## src/rtl/vga_window_timing.sv

```systemverilog
// Programmable VGA timing generator with a placeable picture window and a linear
// picture-memory address counter, plus delayed copies of the main strobes.
module vga_window_timing #(
    parameter int H_ACTIVE = 1024,
    parameter int H_FP     = 24,
    parameter int H_SYNC   = 136,
    parameter int H_BP     = 160,
    parameter int V_ACTIVE = 768,
    parameter int V_FP     = 3,
    parameter int V_SYNC   = 6,
    parameter int V_BP     = 29,
    parameter int H_POL    = 0,
    parameter int V_POL    = 0,
    parameter int IMG_H    = 607,
    parameter int IMG_V    = 455,
    parameter int ADDR_W   = 19,
    parameter int RD_LAT   = 2
) (
    input  logic              clk,
    input  logic              reset,
    input  logic              pix_stb,
    input  logic [1:0]        mode,
    output logic [10:0]       x,
    output logic [9:0]        y,
    output logic              hsync,
    output logic              vsync,
    output logic              active,
    output logic              img_valid,
    output logic [ADDR_W-1:0] img_addr,
    output logic              frame_start,
    output logic              line_start,
    output logic              hsync_d,
    output logic              vsync_d,
    output logic              active_d,
    output logic              img_valid_d
);

    localparam int H_TOTAL = H_ACTIVE + H_FP + H_SYNC + H_BP;
    localparam int V_TOTAL = V_ACTIVE + V_FP + V_SYNC + V_BP;
    localparam int CX0     = (H_ACTIVE - IMG_H) / 2;
    localparam int CY0     = (V_ACTIVE - IMG_V) / 2;

    localparam logic [10:0] H_LAST  = 11'(H_TOTAL - 1);
    localparam logic [10:0] H_ACT   = 11'(H_ACTIVE);
    localparam logic [10:0] HS_BEG  = 11'(H_ACTIVE + H_FP);
    localparam logic [10:0] HS_END  = 11'(H_ACTIVE + H_FP + H_SYNC);
    localparam logic [10:0] CX_BEG  = 11'(CX0);
    localparam logic [10:0] CX_END  = 11'(CX0 + IMG_H);
    localparam logic [10:0] TX_END  = 11'(IMG_H);
    localparam logic [9:0]  V_LAST  = 10'(V_TOTAL - 1);
    localparam logic [9:0]  V_ACT   = 10'(V_ACTIVE);
    localparam logic [9:0]  VS_BEG  = 10'(V_ACTIVE + V_FP);
    localparam logic [9:0]  VS_END  = 10'(V_ACTIVE + V_FP + V_SYNC);
    localparam logic [9:0]  CY_BEG  = 10'(CY0);
    localparam logic [9:0]  CY_END  = 10'(CY0 + IMG_V);
    localparam logic [9:0]  TY_END  = 10'(IMG_V);

    localparam logic              HS_ON     = 1'(H_POL);
    localparam logic              VS_ON     = 1'(V_POL);
    localparam logic              RST_VALID = (CX0 == 0) && (CY0 == 0);
    localparam logic [ADDR_W-1:0] ADDR_LAST = ADDR_W'(IMG_H * IMG_V - 1);
    localparam logic [3:0]        TAP_IDLE  = {1'b0, 1'b0, ~VS_ON, ~HS_ON};

    // mode_reg only ever holds 00, 01 or 10; 11 is folded to 00 when latched.
    function automatic logic in_window(input logic [10:0] px, input logic [9:0] py,
                                       input logic [1:0] m);
        logic [10:0] xb, xe;
        logic [9:0]  yb, ye;
        if (m == 2'b01) begin
            xb = '0;     xe = TX_END; yb = '0;     ye = TY_END;
        end else begin
            xb = CX_BEG; xe = CX_END; yb = CY_BEG; ye = CY_END;
        end
        return (m != 2'b10) && (px >= xb) && (px < xe) && (py >= yb) && (py < ye);
    endfunction

    logic [10:0]       x_reg, x_next;
    logic [9:0]        y_reg, y_next;
    logic [1:0]        mode_reg, mode_next;
    logic [ADDR_W-1:0] addr_reg, addr_next;
    logic              hsync_reg, vsync_reg, active_reg, img_valid_reg;
    logic              frame_start_reg, line_start_reg;
    logic              frame_wrap;

    // Position after one pixel step; only committed on a pix_stb cycle.
    always_comb begin
        x_next     = x_reg + 11'd1;
        y_next     = y_reg;
        mode_next  = mode_reg;
        addr_next  = addr_reg;
        frame_wrap = 1'b0;
        if (x_reg == H_LAST) begin
            x_next = '0;
            if (y_reg == V_LAST) begin
                y_next     = '0;
                frame_wrap = 1'b1;
            end else begin
                y_next = y_reg + 10'd1;
            end
        end
        if (frame_wrap) begin
            mode_next = (mode == 2'b11) ? 2'b00 : mode;
            addr_next = '0;
        end else if (img_valid_reg && (addr_reg != ADDR_LAST)) begin
            addr_next = addr_reg + 1'b1;
        end
    end

    always_ff @(posedge clk) begin
        if (reset) begin
            x_reg           <= '0;
            y_reg           <= '0;
            mode_reg        <= 2'b00;
            addr_reg        <= '0;
            hsync_reg       <= ~HS_ON;
            vsync_reg       <= ~VS_ON;
            active_reg      <= 1'b1;
            img_valid_reg   <= RST_VALID;
            frame_start_reg <= 1'b1;
            line_start_reg  <= 1'b1;
        end else if (pix_stb) begin
            x_reg           <= x_next;
            y_reg           <= y_next;
            mode_reg        <= mode_next;
            addr_reg        <= addr_next;
            hsync_reg       <= ((x_next >= HS_BEG) && (x_next < HS_END)) ? HS_ON : ~HS_ON;
            vsync_reg       <= ((y_next >= VS_BEG) && (y_next < VS_END)) ? VS_ON : ~VS_ON;
            active_reg      <= (x_next < H_ACT) && (y_next < V_ACT);
            img_valid_reg   <= in_window(x_next, y_next, mode_next);
            frame_start_reg <= frame_wrap;
            line_start_reg  <= (x_next == 11'd0);
        end
    end

    assign x           = x_reg;
    assign y           = y_reg;
    assign hsync       = hsync_reg;
    assign vsync       = vsync_reg;
    assign active      = active_reg;
    assign img_valid   = img_valid_reg;
    assign img_addr    = addr_reg;
    assign frame_start = frame_start_reg;
    assign line_start  = line_start_reg;

    // Delay line taps: {img_valid, active, vsync, hsync}, advanced per pixel.
    logic [3:0] tap_src, tap_out;
    assign tap_src = {img_valid_reg, active_reg, vsync_reg, hsync_reg};

    genvar gi;
    generate
        if (RD_LAT == 0) begin : g_no_delay
            assign tap_out = tap_src;
        end else begin : g_delay
            for (gi = 0; gi < RD_LAT; gi++) begin : g_stage
                logic [3:0] stage_reg;
                if (gi == 0) begin : g_first
                    always_ff @(posedge clk) begin
                        if (reset)        stage_reg <= TAP_IDLE;
                        else if (pix_stb) stage_reg <= tap_src;
                    end
                end else begin : g_next
                    always_ff @(posedge clk) begin
                        if (reset)        stage_reg <= TAP_IDLE;
                        else if (pix_stb) stage_reg <= g_stage[gi-1].stage_reg;
                    end
                end
            end
            assign tap_out = g_stage[RD_LAT-1].stage_reg;
        end
    endgenerate

    assign hsync_d     = tap_out[0];
    assign vsync_d     = tap_out[1];
    assign active_d    = tap_out[2];
    assign img_valid_d = tap_out[3];

endmodule

```

## config.mk

```make
export PLATFORM = asap7
export DESIGN_NAME = vga_window_timing
export DESIGN_NICKNAME = d
export VERILOG_FILES = /design/src/rtl/vga_window_timing.sv
export SDC_FILE = /design/constraint.sdc
export NUM_CORES = 1
export LEC_CHECK = 0
export ABC_AREA = 1
export BUFFER_PORTS_ARGS = -buffer_cell BUFx2_ASAP7_75t_R
export CORE_MARGIN = 1.5
export CORE_UTILIZATION = 40
export CORNER = BC
export DETAILED_ROUTE_END_ITERATION = 8
export PLACE_DENSITY_LB_ADDON = 0.25
export SLEW_MARGIN = 25
export SYNTH_ARGS = -nofsm -noshare
export SYNTH_HDL_FRONTEND = slang
export SYNTH_SLANG_ARGS = --single-unit
```

## constraint.sdc

```tcl
# times in ps, capacitances in fF
create_clock -name clk -period 290 [get_ports clk]
set_input_delay 29 -clock clk [delete_from_list [all_inputs] [get_ports clk]]
set_output_delay 29 -clock clk [all_outputs]
set_load 5 [all_outputs]
```

## asap7_excerpts/config.mk

```make
# Excerpt of asap7/config.mk
# The design's config.mk overrides what is set with ?=.
export DONT_USE_CELLS          = *x1p*_ASAP7* *xp*_ASAP7*
export DONT_USE_CELLS          += SDF* ICG*
export IO_PLACER_H             ?= M4
export IO_PLACER_V             ?= M5
export MIN_ROUTING_LAYER       ?= M2
export MIN_CLK_ROUTING_LAYER   ?= M4
export MAX_ROUTING_LAYER       ?= M7
```

## asap7_excerpts/tech.lef

```lef
# Excerpt of asap7/lef/asap7_tech_1x_201209.lef
LAYER M1
  TYPE ROUTING ;
  DIRECTION VERTICAL ;
  PITCH 0.036 ;
  WIDTH 0.018 ;
END M1
LAYER M2
  TYPE ROUTING ;
  DIRECTION HORIZONTAL ;
  WIDTH 0.018 ;
  PITCH 0.045 0.036 ;
END M2
LAYER M3
  TYPE ROUTING ;
  DIRECTION VERTICAL ;
  PITCH 0.036 ;
  WIDTH 0.018 ;
END M3
LAYER M4
  TYPE ROUTING ;
  DIRECTION HORIZONTAL ;
  PITCH 0.048 ;
  WIDTH 0.024 ;
END M4
LAYER M5
  TYPE ROUTING ;
  DIRECTION VERTICAL ;
  PITCH 0.048 ;
  WIDTH 0.024 ;
END M5
LAYER M6
  TYPE ROUTING ;
  DIRECTION HORIZONTAL ;
  PITCH 0.064 ;
  WIDTH 0.032 ;
END M6
LAYER M7
  TYPE ROUTING ;
  DIRECTION VERTICAL ;
  PITCH 0.064 ;
  WIDTH 0.032 ;
  TYPE ROUTING ;
  DIRECTION VERTICAL ;
END M7
# Excerpt of asap7/lef/asap7sc7p5t_28_R_1x_220121a.lef
SITE asap7sc7p5t
  CLASS CORE ;
  SIZE 0.054 BY 0.270 ;
END asap7sc7p5t
```

## asap7_excerpts/setRC.tcl

```tcl
# Excerpt of asap7/setRC.tcl
# Resistance in kohm and capacitance in fF, per um of wire. Final timing uses extracted values instead.
set_layer_rc -layer M2 -resistance 4.62311E-02 -capacitance 1.84542E-01
set_layer_rc -layer M3 -resistance 3.63251E-02 -capacitance 1.53955E-01
set_layer_rc -layer M4 -resistance 2.03083E-02 -capacitance 1.89434E-01
set_layer_rc -layer M5 -resistance 1.93005E-02 -capacitance 1.71593E-01
set_layer_rc -layer M6 -resistance 1.18619E-02 -capacitance 1.76146E-01
set_layer_rc -layer M7 -resistance 1.25311E-02 -capacitance 1.47030E-01
set_wire_rc -signal -resistance 3.23151E-02 -capacitance 1.73323E-01
set_wire_rc -clock -resistance 5.13971E-02 -capacitance 1.44549E-01
```

## asap7_excerpts/cells.lib

```liberty
/* Parts of the Liberty data used for synthesis and timing (excerpt, values as in the source).
   Cells: for some kinds of gate, the type with the most total area after synthesis (run 1). Some
   cells of the worst setup path after layout (run 1) are included. Delay tables are given for some
   arcs of that path, cut to the rows and columns near its slews and loads. Of an arc's conditions,
   only those that set its delay on the path are kept. The other tables are samples, cut to their
   first index points. All files have the units and conditions of the first. Other cells, attributes
   and tables are omitted. */
/* asap7/lib/NLDM/asap7sc7p5t_AO_RVT_FF_nldm_211120.lib.gz */
library (asap7sc7p5t_AO_RVT_FF_nldm_211120) {
  delay_model : table_lookup;
  capacitive_load_unit (1,ff);
  leakage_power_unit : "1pW";
  time_unit : "1ps";
  voltage_unit : "1V";
  nom_temperature : 0;
  nom_voltage : 0.77;
  operating_conditions (PVT_0P77V_0C) {
    process : 1;
    temperature : 0;
    voltage : 0.77;
  }
  lu_table_template (delay_template_7x7_x1) {
    variable_1 : input_net_transition;
    variable_2 : total_output_net_capacitance;
  }
  cell (AOI21x1_ASAP7_75t_R) {
    area : 0.11664;
    leakage_power () {
      value : 80.7926;
    }
    pin (Y) {
      direction : output;
      function : "(!A1 * !B) + (!A2 * !B)";
      timing () {
        related_pin : "B";
        timing_sense : negative_unate;
        timing_type : combinational;
        when : "(A1 * !A2)";
        cell_rise (delay_template_7x7_x1) {
          index_1 ("5, 10, 20");
          index_2 ("0.72, 1.44, 2.88");
          values ( \
            "7.57425, 9.47029, 13.229", \
            "9.04459, 10.9626, 14.6989", \
            "11.4443, 13.8547, 17.8818" \
          );
        }
      }
    }
    pin (A1) {
      direction : input;
      capacitance : 1.23979;
    }
    pin (A2) {
      direction : input;
      capacitance : 1.08977;
    }
    pin (B) {
      direction : input;
      capacitance : 1.24162;
    }
  }
}
/* asap7/lib/NLDM/asap7sc7p5t_OA_RVT_FF_nldm_211120.lib.gz */
library (asap7sc7p5t_OA_RVT_FF_nldm_211120) {
  lu_table_template (delay_template_7x7_x1) {
    variable_1 : input_net_transition;
    variable_2 : total_output_net_capacitance;
  }
  cell (OAI21x1_ASAP7_75t_R) {
    area : 0.11664;
    pin (Y) {
      direction : output;
      function : "(!A1 * !A2) + (!B)";
      timing () {
        related_pin : "A2";
        timing_sense : negative_unate;
        timing_type : combinational;
        cell_fall (delay_template_7x7_x1) {
          index_1 ("10, 20, 40");
          index_2 ("0.72, 1.44");
          values ( \
            "7.03989, 8.62288", \
            "8.36556, 10.1542", \
            "10.1684, 12.3779" \
          );
        }
      }
    }
    pin (A1) {
      direction : input;
      capacitance : 1.23921;
    }
    pin (A2) {
      direction : input;
      capacitance : 1.07892;
    }
    pin (B) {
      direction : input;
      capacitance : 1.37889;
    }
  }
}
/* asap7/lib/NLDM/asap7sc7p5t_SIMPLE_RVT_FF_nldm_211120.lib.gz */
library (asap7sc7p5t_SIMPLE_RVT_FF_nldm_250407) {
  lu_table_template (delay_template_7x7) {
    variable_1 : input_net_transition;
    variable_2 : total_output_net_capacitance;
  }
  power_lut_template (power_template_7x7) {
    variable_1 : input_transition_time;
    variable_2 : total_output_net_capacitance;
  }
  cell (NAND2x1_ASAP7_75t_R) {
    area : 0.08748;
    cell_leakage_power : 73.0228;
    leakage_power () {
      value : 73.0228;
    }
    pin (Y) {
      direction : output;
      function : "(!A) + (!B)";
      timing () {
        related_pin : "A";
        timing_sense : negative_unate;
        timing_type : combinational;
        cell_fall (delay_template_7x7) {
          index_1 ("10, 20, 40, 80");
          index_2 ("2.88, 5.76");
          values ( \
            "11.166, 17.006", \
            "12.9468, 19.0134", \
            "15.4823, 22.4075", \
            "18.6856, 27.2252" \
          );
        }
      }
      internal_power () {
        related_pin : "B";
        rise_power (power_template_7x7) {
          index_1 ("5, 10, 20");
          index_2 ("0.72, 1.44, 2.88");
          values ( \
            "0.258992, 0.283162, 0.305277", \
            "0.236216, 0.257186, 0.281577", \
            "0.228164, 0.240709, 0.257539" \
          );
        }
      }
    }
    pin (A) {
      direction : input;
      capacitance : 1.07898;
    }
    pin (B) {
      direction : input;
      capacitance : 1.08055;
    }
  }
  cell (NOR2x1_ASAP7_75t_R) {
    area : 0.08748;
    pin (Y) {
      direction : output;
      function : "(!A * !B)";
      timing () {
        related_pin : "A";
        timing_sense : negative_unate;
        timing_type : combinational;
        cell_fall (delay_template_7x7) {
          index_1 ("10, 20, 40");
          index_2 ("1.44, 2.88, 5.76, 11.52");
          values ( \
            "10.2766, 13.7406, 20.5226, 33.9263", \
            "13.0528, 16.8839, 23.7075, 37.1277", \
            "16.8677, 21.8466, 29.9675, 43.6113" \
          );
        }
      }
    }
    pin (A) {
      direction : input;
      capacitance : 1.08944;
    }
    pin (B) {
      direction : input;
      capacitance : 1.10419;
    }
  }
  cell (NOR2x2_ASAP7_75t_R) {
    area : 0.1458;
    pin (Y) {
      direction : output;
      function : "(!A * !B)";
      timing () {
        related_pin : "B";
        timing_sense : negative_unate;
        timing_type : combinational;
        cell_fall (delay_template_7x7) {
          index_1 ("10, 20, 40, 80");
          index_2 ("2.88, 5.76, 11.52");
          values ( \
            "9.18673, 12.7118, 19.545", \
            "11.553, 15.7468, 22.679", \
            "14.6501, 20.1329, 28.7236", \
            "18.793, 26.023, 37.358" \
          );
        }
      }
    }
    pin (A) {
      direction : input;
      capacitance : 2.10831;
    }
    pin (B) {
      direction : input;
      capacitance : 2.22658;
    }
  }
}
/* asap7/lib/NLDM/asap7sc7p5t_SEQ_RVT_FF_nldm_220123.lib */
library (asap7sc7p5t_SEQ_RVT_FF_nldm_220123) {
  lu_table_template (delay_template_7x7) {
    variable_1 : input_net_transition;
    variable_2 : total_output_net_capacitance;
  }
  power_lut_template (passive_power_template_7x1) {
    variable_1 : input_transition_time;
  }
  cell (DFFHQNx1_ASAP7_75t_R) {
    area : 0.2916;
    leakage_power () {
      value : 150.698;
    }
    pin (QN) {
      direction : output;
      function : "IQN";
    }
    pin (CLK) {
      direction : input;
      capacitance : 0.52201;
      internal_power () {
        when : "(!D * !QN)";
        fall_power (passive_power_template_7x1) {
          index_1 ("5, 10, 20");
          values ( \
            "0.729938, 0.724046, 0.718802" \
          );
        }
      }
    }
    pin (D) {
      direction : input;
      capacitance : 0.62135;
    }
    ff (IQN,IQNN) {
      clocked_on : "CLK";
      next_state : "!D";
    }
  }
  cell (DFFHQNx2_ASAP7_75t_R) {
    area : 0.30618;
    pin (QN) {
      direction : output;
      function : "IQN";
      timing () {
        related_pin : "CLK";
        timing_sense : non_unate;
        timing_type : rising_edge;
        cell_rise (delay_template_7x7) {
          index_1 ("10, 20, 40");
          index_2 ("2.88, 5.76, 11.52");
          values ( \
            "44.7913, 50.9558, 60.8703", \
            "47.3786, 53.5183, 63.422", \
            "51.1412, 57.2802, 67.1841" \
          );
        }
      }
    }
    pin (CLK) {
      direction : input;
      capacitance : 0.521959;
    }
    pin (D) {
      direction : input;
      capacitance : 0.621553;
    }
    ff (IQN,IQNN) {
      clocked_on : "CLK";
      next_state : "!D";
    }
  }
}
```

Cells and area after synthesis (run 1), for the excerpt's cell types
{"cell_type": "DFFHQNx1", "count": 56, "area_um2": 16.330}
{"cell_type": "NAND2x1", "count": 71, "area_um2": 6.211}
{"cell_type": "AOI21x1", "count": 35, "area_um2": 4.082}
{"cell_type": "NOR2x1", "count": 40, "area_um2": 3.499}
{"cell_type": "OAI21x1", "count": 26, "area_um2": 3.033}
{"cell_type": "NOR2x2", "count": 8, "area_um2": 1.166}
{"cell_type": "types not in the excerpt (26)", "count": 258, "area_um2": 23.051}
{"cell_type": "all cells", "count": 494, "area_um2": 57.372}

Slew, load and delay along the final worst setup path (run 1)
Extracted parasitics: loads include the wires, and delays are computed at the effective capacitance, not at the whole load.
{"block": "layout_path_start", "kind": "register to register", "launch_clk_at_ps": 46.4}
{"cell_type": "DFFHQNx2", "arc": "CLK->QN", "edge_in_out": "rise->rise", "input_wire_delay_ps": 0.0, "input_transition_ps": 23.8, "fanout": 4, "load_cap_fF": 4.57, "arc_delay_ps": 51.5}
{"cell_type": "NOR2x2", "arc": "B->Y", "edge_in_out": "rise->fall", "input_wire_delay_ps": 0.4, "input_transition_ps": 26.4, "fanout": 7, "load_cap_fF": 10.23, "arc_delay_ps": 22.2}
{"cell_type": "NAND2x2", "arc": "A->Y", "edge_in_out": "fall->rise", "input_wire_delay_ps": 1.4, "input_transition_ps": 34.4, "fanout": 4, "load_cap_fF": 5.29, "arc_delay_ps": 22.2}
{"cell_type": "NOR2x1", "arc": "A->Y", "edge_in_out": "rise->fall", "input_wire_delay_ps": 0.4, "input_transition_ps": 26.5, "fanout": 2, "load_cap_fF": 3.48, "arc_delay_ps": 19.8}
{"cell_type": "NAND2x2", "arc": "A->Y", "edge_in_out": "fall->rise", "input_wire_delay_ps": 0.4, "input_transition_ps": 25.3, "fanout": 7, "load_cap_fF": 7.68, "arc_delay_ps": 22.6}
{"cell_type": "OAI21x1", "arc": "A2->Y", "edge_in_out": "rise->fall", "input_wire_delay_ps": 1.2, "input_transition_ps": 31.8, "fanout": 1, "load_cap_fF": 1.20, "arc_delay_ps": 10.8}
{"cell_type": "NAND2x1", "arc": "A->Y", "edge_in_out": "fall->rise", "input_wire_delay_ps": 0.1, "input_transition_ps": 14.4, "fanout": 3, "load_cap_fF": 4.13, "arc_delay_ps": 20.0}
{"cell_type": "NAND2x1", "arc": "A->Y", "edge_in_out": "rise->fall", "input_wire_delay_ps": 0.4, "input_transition_ps": 30.7, "fanout": 3, "load_cap_fF": 4.56, "arc_delay_ps": 17.8}
{"cell_type": "NAND2x1", "arc": "B->Y", "edge_in_out": "fall->rise", "input_wire_delay_ps": 0.6, "input_transition_ps": 28.6, "fanout": 1, "load_cap_fF": 1.12, "arc_delay_ps": 13.2}
{"cell_type": "NOR2x1", "arc": "A->Y", "edge_in_out": "rise->fall", "input_wire_delay_ps": 0.1, "input_transition_ps": 15.8, "fanout": 1, "load_cap_fF": 1.46, "arc_delay_ps": 11.9}
{"cell_type": "AOI21x1", "arc": "B->Y", "edge_in_out": "fall->rise", "input_wire_delay_ps": 0.1, "input_transition_ps": 13.3, "fanout": 1, "load_cap_fF": 1.12, "arc_delay_ps": 10.9}
{"cell_type": "NAND2x1", "arc": "B->Y", "edge_in_out": "rise->fall", "input_wire_delay_ps": 0.1, "input_transition_ps": 13.3, "fanout": 1, "load_cap_fF": 1.40, "arc_delay_ps": 8.5}
{"cell_type": "AOI21x1", "arc": "B->Y", "edge_in_out": "fall->rise", "input_wire_delay_ps": 0.2, "input_transition_ps": 10.9, "fanout": 1, "load_cap_fF": 1.16, "arc_delay_ps": 10.4}
{"cell_type": "NAND2x1", "arc": "B->Y", "edge_in_out": "rise->fall", "input_wire_delay_ps": 0.1, "input_transition_ps": 12.9, "fanout": 1, "load_cap_fF": 2.04, "arc_delay_ps": 9.8}
{"cell_type": "AOI21x1", "arc": "A2->Y", "edge_in_out": "fall->rise", "input_wire_delay_ps": 0.6, "input_transition_ps": 13.8, "fanout": 1, "load_cap_fF": 0.71, "arc_delay_ps": 9.4}
{"block": "layout_path_end", "arrival_time_ps": 313.6, "required_time_ps": 326.8, "path_slack_ps": 13.2}

==> results of run 1 <==
## through the flow
stage / setup slack, ps / std cells / hold slack [ps] / instance area (um^2) / total power, W
4_1_cts: 4.14 / 638 / 2.75 / 65.1 / 0.000663
2_1_floorplan: 14.3 / 494 / 33.4 / 57.4 / 0.000442
5_1_grt: 0.125 / 641 / 2.63 / 65.4 / 0.000678
3_3_place_gp: 9.47 / 630 / 34.4 / 63.8 / 0.000465
3_5_place_dp: 8.51 / 630 / 34.8 / 63.8 / 0.000466
6_report: 13.2 / 641 / 2.69 / 65.4 / 0.000659
## path summary, 6_finish.rpt
path | depth (start not counted) | start | endpoint | slack, ps
hold / removal | 3 | pix_stb | g_delay.g_stage[0].stage_reg[3] | 3
setup / recovery | 14 | x[0] | img_valid | 13
hold reg to reg | 1 | g_delay.g_stage[0].stage_reg[3] | g_delay.g_stage[1].stage_reg[3] | 32
setup reg to reg | 14 | x[0] | img_valid | 13
## logic make-up after synthesis
| group | count (synthesis) | synth area share [%] |
|---|---|---|
| AOI/OAI and AO/OA | 139 | 26.2 |
| xor gates and xnor gates | 9 | 2.52 |
| buffers and inverters | 96 | 8.56 |
| DFF | 56 | 28.5 |
| and+or+nand+nor | 194 | 34.3 |
## area by class of cell
cell class	count	area, um^2	share of cell area (%)
clock inverter	2	0.437	0.669
inverter	76	3.40	5.19
sequential	56	16.3	25.0
clock buffer	6	0.948	1.45
tap	86	2.51	3.83
multi-input combinational	342	36.1	55.2
timing repair buffer	73	5.66	8.65
## report_power, final
part | internal [W] | switching, W
sequential | 0.000301 | 0.0000126
combinational | 0.0000533 | 0.0000860
clock | 0.0000946 | 0.000111
## layer usage
metal  wire (um)  part of all wire (%)  GRT usage (%)
M2           501                    41           15.4
M3           595                    49           13.2
M4            80                   6.6           2.37
M5            31                   2.6           1.55
M6             0                     0              0
M7             0                     0              0
## synth_stat cells, drive strengths merged
library cell,count
AND2,14
AND3,23
AND4,5
AND5,2
AO21,35
AO221,1
AOI21,35
AOI211,1
AOI22,1
AOI221,2
BUF,20
DFFHQN,56
INV,76
NAND2,77
NAND3,16
NOR2,48
NOR3,4
OA21,34
OA211,3
OAI21,26
OAI22,1
OR2,2
OR3,2
OR5,1
XOR2,9
## worst min-delay path: cells and delay by family
family | cells | cell delay (ps)
AO/OA/AOI/OAI | 1 | 9
buffers and inverters | 1 | 13
AND/OR/NAND/NOR | 1 | 12
## placed cells by master, fill, tap and decap left out
cell type / netlist / routed
AND4x1_ASAP7_75t_R: 5 / 5
NOR2x1_ASAP7_75t_R: 40 / 40
NOR3x2_ASAP7_75t_R: 1 / 1
BUFx6f_ASAP7_75t_R: 0 / 1
INVx6_ASAP7_75t_R: 0 / 1
DFFHQNx1_ASAP7_75t_R: 56 / 55
DFFHQNx2_ASAP7_75t_R: 0 / 1
NOR2x2_ASAP7_75t_R: 8 / 8
XOR2x2_ASAP7_75t_R: 9 / 9
NAND3x1_ASAP7_75t_R: 15 / 15
BUFx4_ASAP7_75t_R: 0 / 5
NAND2x1_ASAP7_75t_R: 71 / 71
OAI21x1_ASAP7_75t_R: 26 / 26
OR2x2_ASAP7_75t_R: 2 / 2
OA21x2_ASAP7_75t_R: 34 / 34
OA211x2_ASAP7_75t_R: 3 / 3
AND5x1_ASAP7_75t_R: 2 / 2
OR3x1_ASAP7_75t_R: 2 / 2
OR5x1_ASAP7_75t_R: 1 / 1
AO21x1_ASAP7_75t_R: 35 / 35
BUFx2_ASAP7_75t_R: 18 / 54
AND2x2_ASAP7_75t_R: 14 / 14
AOI211x1_ASAP7_75t_R: 1 / 1
OAI22x1_ASAP7_75t_R: 1 / 1
CKINVDCx5p33_ASAP7_75t_R: 0 / 1
NAND2x2_ASAP7_75t_R: 6 / 6
AND3x1_ASAP7_75t_R: 23 / 23
NOR3x1_ASAP7_75t_R: 3 / 3
INVx2_ASAP7_75t_R: 5 / 5
AOI21x1_ASAP7_75t_R: 35 / 35
BUFx3_ASAP7_75t_R: 1 / 18
AOI22x1_ASAP7_75t_R: 1 / 1
BUFx24_ASAP7_75t_R: 0 / 1
AOI221x1_ASAP7_75t_R: 2 / 2
INVx1_ASAP7_75t_R: 71 / 71
NAND3x2_ASAP7_75t_R: 1 / 1
AO221x1_ASAP7_75t_R: 1 / 1
## what timing repair did
item | in CTS | in global routing
setup buffers | 0 | 3
gates resized for setup | 0 | 1
hold buffers | 0 | 0
endpoints found under the setup margin | 0 | 2
==> impl_metrics.ini, run 1 <==
[run_status]
outcome = finished clean

[routing]
post_drt_via_cell_ratio = 6.54
vias = 4189
first_pass_iters = 3
route.final.wire_length_um = 1210
route.antenna.remaining_nets = 0
drt_first_iter_violations = 90
drt_drc_violations_left = 0
wl_per_instance_um = 1.89

[cts]
cts_tree = done
cts_buffer_depth = 2
cts_root_buffer = BUFx4_ASAP7_75t_R
clk-insertion-delay-late_ps = 47
cts.clk_slew.worst_paths_ps = 24
cts_buffers = 5
tritoncts_num_sinks = 56
htree_num_levels = 2

[placed_design]
gp_routability_congestion = 0.529
portBuffers = 54
place.detailed.hpwl_um = 961

[global_route]
grt_max_degree = 33
gr_overflow_total = 0
grt_first_pass_wirelength_um = 1990
grt_pass1_vias = 4046
overall_global_routing_resource_usage_pct = 6.70

[logic_synthesis]
synth_seq_cells = 56
yosysTopAreaCell = DFFHQNx1_ASAP7_75t_R
cells_taking_the_most_area_after_synthesis = DFFHQNx1_ASAP7_75t_R, NAND2x1_ASAP7_75t_R, AOI21x1_ASAP7_75t_R
syn-instance-count = 494
yosys_warnings = 1
syn-cell-area_um2 = 57.4
synthDistinctLibCells = 32
postSynthAreaPerCell_um2 = 0.116
seq_area_frac_synth_pct = 28.5
synth_nets = 499
synth_top_area_share_pct = 28.5

[timing]
finalSetupViolCount = 0
final_slew_viol_count = 0
hold_viol_final = 0
final.setup.tns_ps = 0
fmaxAchievable_mhz = 3610
timing.final.crit_period_ps = 277
timing.final.crit_share_pct = 95.4
timing_worst_slew_pin_value_ps = 98.0
skew_ps = 3.63
slew_headroom_pct = 69.4
rsz0062_at_grt = no

[layout]
num-fill-cells = 763
largest_register_ffs = 19
final_core_util_pct = 47.2
synthToLayoutAreaGrowth_pct = 14.0
drive_gt1_share_pct = 29.7
ant_diodes = 0
count_of_nets_after_finishing = 559

[setup_path]
setup.worst_path.class = flop to flop
path_delay_family = simple AND/OR/NAND/NOR gates
critical-path-max-stage-delay_ps = 52
critical_path.startpoint_type = flop
worstPathCellList = NOR2x2 -> NAND2x2 -> NOR2x1 -> NAND2x2 -> OAI21x1 -> NAND2x1 -> NAND2x1 -> NAND2x1 -> NOR2x1 -> AOI21x1 -> NAND2x1 -> AOI21x1 -> NAND2x1 -> AOI21x1
end_kind = flop
cp.required_ps = 327
arrival_ps = 314
critical_path.slowest_cell = DFFHQNx2_ASAP7_75t_R
timing.critical_path.buf_inv = 0
highest_fanout_seen_on_the_critical_path = 7
crit_top_cell = NAND2x1_ASAP7_75t_R

[floorplanning]
dieHeight_um = 15.0
die_x_um = 15.0
placementRows = 43
area_of_the_core_region_um2 = 139
die-area_um2 = 224
ioPinCount = 55
floorplan.initialDensity_pct = 41.4

[power_and_ir_drop]
vdd.ir_drop.worst_mv = 4.37
powerDensity_nw_per_um2 = 10100
p_leak_nw = 39.8

[flow_run]
max_cap_viol_count = 0

[worst_hold_path]
worstHoldPathType = primary input to flop
No activity file was read; power rests on OpenSTA's default activity.
==> run 2: changes to the inputs <==
- CORE_ASPECT_RATIO: unset -> 0.75
==> impl_metrics.ini, run 2 (same netlist as run 1, synthesis figures left out) <==
[placed_design]
placed_cells_incl_taps = 621
place.detailed.hpwl_um = 984
gp_routability_congestion = 0.567
portBuffers = 54

[timing]
skew_ps = 3.88
final.setup.tns_ps = 0
final_slew_viol_count = 0
hold_viol_final = 0
slew_headroom_pct = 64.8
timing_worst_slew_pin_value_ps = 113
timing.final.crit_share_pct = 95.1
rsz0062_at_grt = no
finalSetupViolCount = 0
fmaxAchievable_mhz = 3630
timing.final.crit_period_ps = 276

[setup_path]
timing.critical_path.buf_inv = 0
critical_path.startpoint_type = flop
worstPathCellList = NOR2x2 -> NAND2x2 -> NOR2x1 -> NAND2x2 -> OAI21x1 -> NAND2x1 -> NAND2x1 -> NAND2x1 -> NOR2x1 -> AOI21x1 -> NAND2x1 -> AOI21x1 -> NAND2x1 -> AOI21x1
path_delay_family = simple AND/OR/NAND/NOR gates
cp.required_ps = 325
end_kind = flop
reg2reg_setup_slack_ps = 14
cp-endpoint = img_valid
critical-path-max-stage-delay_ps = 52
worst_r2r_endpoint = img_valid
arrival_ps = 311
cp-startpoint = x[0]
r2r_cells = 14
setup.worst_path.class = flop to flop
critical_path.slowest_cell = DFFHQNx1_ASAP7_75t_R
cp.depth = 14
crit_top_cell = NAND2x1_ASAP7_75t_R
highest_fanout_seen_on_the_critical_path = 9
r2r_start = x[0]

[floorplanning]
die-area_um2 = 225
placementRows = 37
dieHeight_um = 13.4
area_of_the_core_region_um2 = 138
floorplan.initialDensity_pct = 41.7
ioPinCount = 55
die_x_um = 16.8

[layout]
highest_count_cells_in_the_layout_ignoring_fill_and_taps = NAND2x1_ASAP7_75t_R, INVx1_ASAP7_75t_R, DFFHQNx1_ASAP7_75t_R
count_of_nets_after_finishing = 559
largest_register_ffs = 19
synthToLayoutAreaGrowth_pct = 12.9
drive_gt1_share_pct = 29.7
mostFrequentLayoutCell = NAND2x1_ASAP7_75t_R
ant_diodes = 0
final_core_util_pct = 47.1
finish.cell_count_without_fillers = 629

[routing]
first_pass_iters = 4
post_drt_via_cell_ratio = 6.80
route.final.wire_length_um = 1250
route.antenna.remaining_nets = 0
wl_per_instance_um = 1.98
drt_drc_violations_left = 0
drt_first_iter_violations = 60
vias = 4279

[cts]
postCtsSetupBuffers = 0
cts_buffer_depth = 2
tritoncts_num_sinks = 56
cts.clk_slew.worst_paths_ps = 24
cts_buffers = 5
cts_tree = done
htree_num_levels = 2
cts_root_buffer = BUFx4_ASAP7_75t_R
clk-insertion-delay-late_ps = 46

[global_route]
gr_overflow_total = 0
grt_first_pass_wirelength_um = 1990
grt_pass1_vias = 3972
overall_global_routing_resource_usage_pct = 6.77
grt_max_degree = 31

[power_and_ir_drop]
p_leak_nw = 39.5
vdd.ir_drop.worst_mv = 4.64
powerDensity_nw_per_um2 = 10100

[flow_run]
max_cap_viol_count = 0

[run_status]
outcome = finished clean

[worst_hold_path]
worstHoldPathType = primary input to flop
hold_path.startpoint = pix_stb
run 2: stage by stage:
step / worst slack [ps] / cell area, um^2 / hold slack, ps / power (W)
after detailed placement: 10.4 / 63.6 / 35.2 / 0.000468
after floorplan: 14.3 / 57.4 / 33.4 / 0.000442
after global routing: 3.07 / 64.7 / 8.59 / 0.000671
after global placement: 14.6 / 63.6 / 34.2 / 0.000467
final: 14.2 / 64.7 / 10.1 / 0.000652
after CTS: 7.56 / 64.7 / 7.87 / 0.000656
run 2: cell type report:
| class | instances | area, um^2 |
|---|---|---|
| flip-flops and latches | 56 | 16.3 |
| well taps | 74 | 2.16 |
| repair buffers | 73 | 5.60 |
| multi-input cells | 342 | 36.1 |
| clock inverters | 1 | 0.102 |
| clock buffers | 7 | 1.02 |
| inverters | 76 | 3.41 |
| fillers | 727 | 72.8 |
run 2: worst register-to-register path, stage by stage, from the launching register on:
cell	delay, ps
DFFHQNx1_ASAP7_75t_R	52
NOR2x2_ASAP7_75t_R	26
NAND2x2_ASAP7_75t_R	18
NOR2x1_ASAP7_75t_R	18
NAND2x2_ASAP7_75t_R	27
OAI21x1_ASAP7_75t_R	14
NAND2x1_ASAP7_75t_R	20
NAND2x1_ASAP7_75t_R	18
NAND2x1_ASAP7_75t_R	13
NOR2x1_ASAP7_75t_R	12
AOI21x1_ASAP7_75t_R	11
NAND2x1_ASAP7_75t_R	8
AOI21x1_ASAP7_75t_R	10
NAND2x1_ASAP7_75t_R	9
AOI21x1_ASAP7_75t_R	9
run 2: per-layer routing:
metal	routed length [um]	part of all wire (%)	GRT usage [%]	vias to the layer above
M5	19	1.5	1.03	0
M4	104	8.3	2.09	31
M2	580	46	17.7	2332
M7	0	0	0	-
M1	-	-	-	1718
M6	0	0	0	0
M3	543	44	12.2	198
run 2: power by group:
group,internal [W],switching (W)
combinational,0.0000545,0.0000878
clock,0.0000950,0.000101
sequential,0.000301,0.0000121
run 2: timing repair:
| item | in CTS | in global routing |
|---|---|---|
| hold buffers | 0 | 0 |
| gates resized for setup | 0 | 1 |
| endpoints found under the setup margin | 0 | 1 |
run 2: how the worst min path moves through the flow:
stage,depth (start not counted),slack (ps),end
5_1_grt,2,9,y[1]
4_1_cts,2,8,y[1]
6_report,2,10,y[1]
2_1_floorplan,1,33,g_delay.g_stage[1].stage_reg[3]
3_5_place_dp,1,35,g_delay.g_stage[1].stage_reg[2]
3_3_place_gp,1,34,g_delay.g_stage[1].stage_reg[3]
==> run 3: changes to the inputs <==
- CORE_UTILIZATION: 40 -> 45
==> impl_metrics.ini, run 3 (same netlist as run 1, synthesis figures left out) <==
[worst_hold_path]
hold-path-cell-count = 3
worstHoldPathType = primary input to flop
hold_path.startpoint = pix_stb
timing.hold.worst_endpoint = g_delay.g_stage[0].stage_reg[3]

[setup_path]
cp-startpoint = x[9]
cp.required_ps = 323
setup.worst_path.class = flop to flop
critical-path-max-stage-delay_ps = 52
arrival_ps = 308
crit_top_cell = NAND2x1_ASAP7_75t_R
end_kind = flop
reg2reg_setup_slack_ps = 15
critical_path.slowest_cell = DFFHQNx1_ASAP7_75t_R
r2r_cells = 14
highest_fanout_seen_on_the_critical_path = 5
r2r_start = x[9]
worstPathCellList = INVx2 -> NOR3x2 -> NAND2x1 -> NOR2x2 -> BUFx3 -> NAND3x1 -> NAND2x1 -> NAND2x1 -> NAND3x1 -> NAND2x1 -> AOI21x1 -> OAI21x1 -> NAND2x1 -> AOI21x1
critical_path.startpoint_type = flop
worst_r2r_endpoint = img_valid

[timing]
final.setup.tns_ps = 0
skew_ps = 3.15
rsz0062_at_grt = no
hold-worst-slack_ps = 6.96
slew_headroom_pct = 62.0
timing.final.crit_period_ps = 275
final.setup.worst_slack_ps = 15.2
finalSetupViolCount = 0
hold_viol_final = 0
timing.final.crit_share_pct = 94.8
fmaxAchievable_mhz = 3640
final_slew_viol_count = 0
timing_worst_slew_pin_value_ps = 122

[routing]
vias = 4298
route.final.wire_length_um = 1210
drt_drc_violations_left = 0
first_pass_iters = 3
drt_first_iter_violations = 91
route.antenna.remaining_nets = 0
post_drt_via_cell_ratio = 6.90
wl_per_instance_um = 1.95

[cts]
htree_num_levels = 2
cts_root_buffer = BUFx4_ASAP7_75t_R
cts_tree = done
cts.clk_slew.worst_paths_ps = 23
postCtsSetupBuffers = 0
cts_buffer_depth = 2
cts_buffers = 5
tritoncts_num_sinks = 56
cts_repair_resize_count = 0
clk-insertion-delay-late_ps = 46
hold_buffers = 0

[global_route]
grt_max_degree = 33
grt_first_pass_wirelength_um = 1940
overall_global_routing_resource_usage_pct = 7.20
grt_pass1_vias = 3935
gr_overflow_total = 0

[power_and_ir_drop]
vdd.ir_drop.worst_mv = 3.79
p_int_w = 0.000428
clock_power_share_pct = 27.3
p_leak_nw = 39.1
net-switching-power_w = 0.000198
power.share.switching_pct = 31.6
p_comb_share_pct = 22.5
powerDensity_nw_per_um2 = 9710
pwr-share-seq_pct = 50.2

[layout]
largest_register_ffs = 19
ant_diodes = 0
finish.cell_count_without_fillers = 623
drive_gt1_share_pct = 29.5
mostFrequentLayoutCell = NAND2x1_ASAP7_75t_R
synthToLayoutAreaGrowth_pct = 12.4
highest_count_cells_in_the_layout_ignoring_fill_and_taps = NAND2x1_ASAP7_75t_R, INVx1_ASAP7_75t_R, DFFHQNx1_ASAP7_75t_R
final_core_util_pct = 52.4
num-fill-cells = 656
multiInputGateArea_um2 = 36.1
count_of_nets_after_finishing = 557
regArea_um2 = 16.3

[placed_design]
portBuffers = 54
place_worst_setup_slack_ps = 10.0
gp_routability_congestion = 0.577
place.detailed.hpwl_um = 959
placed_cells_incl_taps = 615

[floorplanning]
placementRows = 35
die-area_um2 = 205
die_x_um = 16.0
ioPinCount = 55
area_of_the_core_region_um2 = 123
dieHeight_um = 12.8
floorplan.initialDensity_pct = 46.7

[run_status]
outcome = finished clean

[flow_run]
max_cap_viol_count = 0
## run 3: power groups by stage
stage / logic (W) / registers [W] / clock network, W
5_1_grt: 0.000147 / 0.000315 / 0.000183
6_report: 0.000141 / 0.000314 / 0.000171
3_5_place_dp: 0.000141 / 0.000326 / 0
4_1_cts: 0.000141 / 0.000314 / 0.000175
2_1_floorplan: 0.000120 / 0.000321 / 0
3_3_place_gp: 0.000140 / 0.000325 / 0
## run 3: cell type report
type	instances	share of cell area [%]
Timing Repair Buffer	71	8.41
Clock buffer	7	1.27
Inverter	76	5.29
Clock inverter	1	0.498
Sequential cell	56	25.3
Tap cell	70	3.17
Multi-Input combinational cell	342	56.0
## run 3: how the worst max path moves through the flow
stage | endpoint | slack [ps] | depth (start not counted)
2_1_floorplan | img_valid | 14 | 14
3_5_place_dp | vsync | 10 | 12
3_3_place_gp | img_valid | 15 | 14
4_1_cts | img_valid | 8 | 14
5_1_grt | img_valid | 5 | 14
6_report | img_valid | 15 | 14
## run 3: routing by layer
| metal | global-route usage, % | vias up | wire [um] |
|---|---|---|---|
| M1 | - | 1714 | - |
| M2 | 18.2 | 2312 | 545 |
| M3 | 13.5 | 231 | 549 |
| M4 | 1.94 | 41 | 96 |
| M5 | 1.24 | 0 | 22 |
| M6 | 0 | 0 | 0 |
| M7 | 0 | - | 0 |
## run 3: critical path, delay by kind of cell, from the launching register on
kind | cells | cell delay, ps
buffers and inverters | 2 | 42
AOI/OAI and AO/OA | 3 | 28
DFF | 1 | 52
and+or+nand+nor | 9 | 137
## run 3: metrics by stage
| step | instance area (um^2) | power (W) |
|---|---|---|
| final | 64.5 | 0.000626 |
| after floorplan | 57.4 | 0.000442 |
| after global placement | 63.3 | 0.000466 |
| after CTS | 64.5 | 0.000630 |
| after global routing | 64.5 | 0.000646 |
| after detailed placement | 63.3 | 0.000466 |
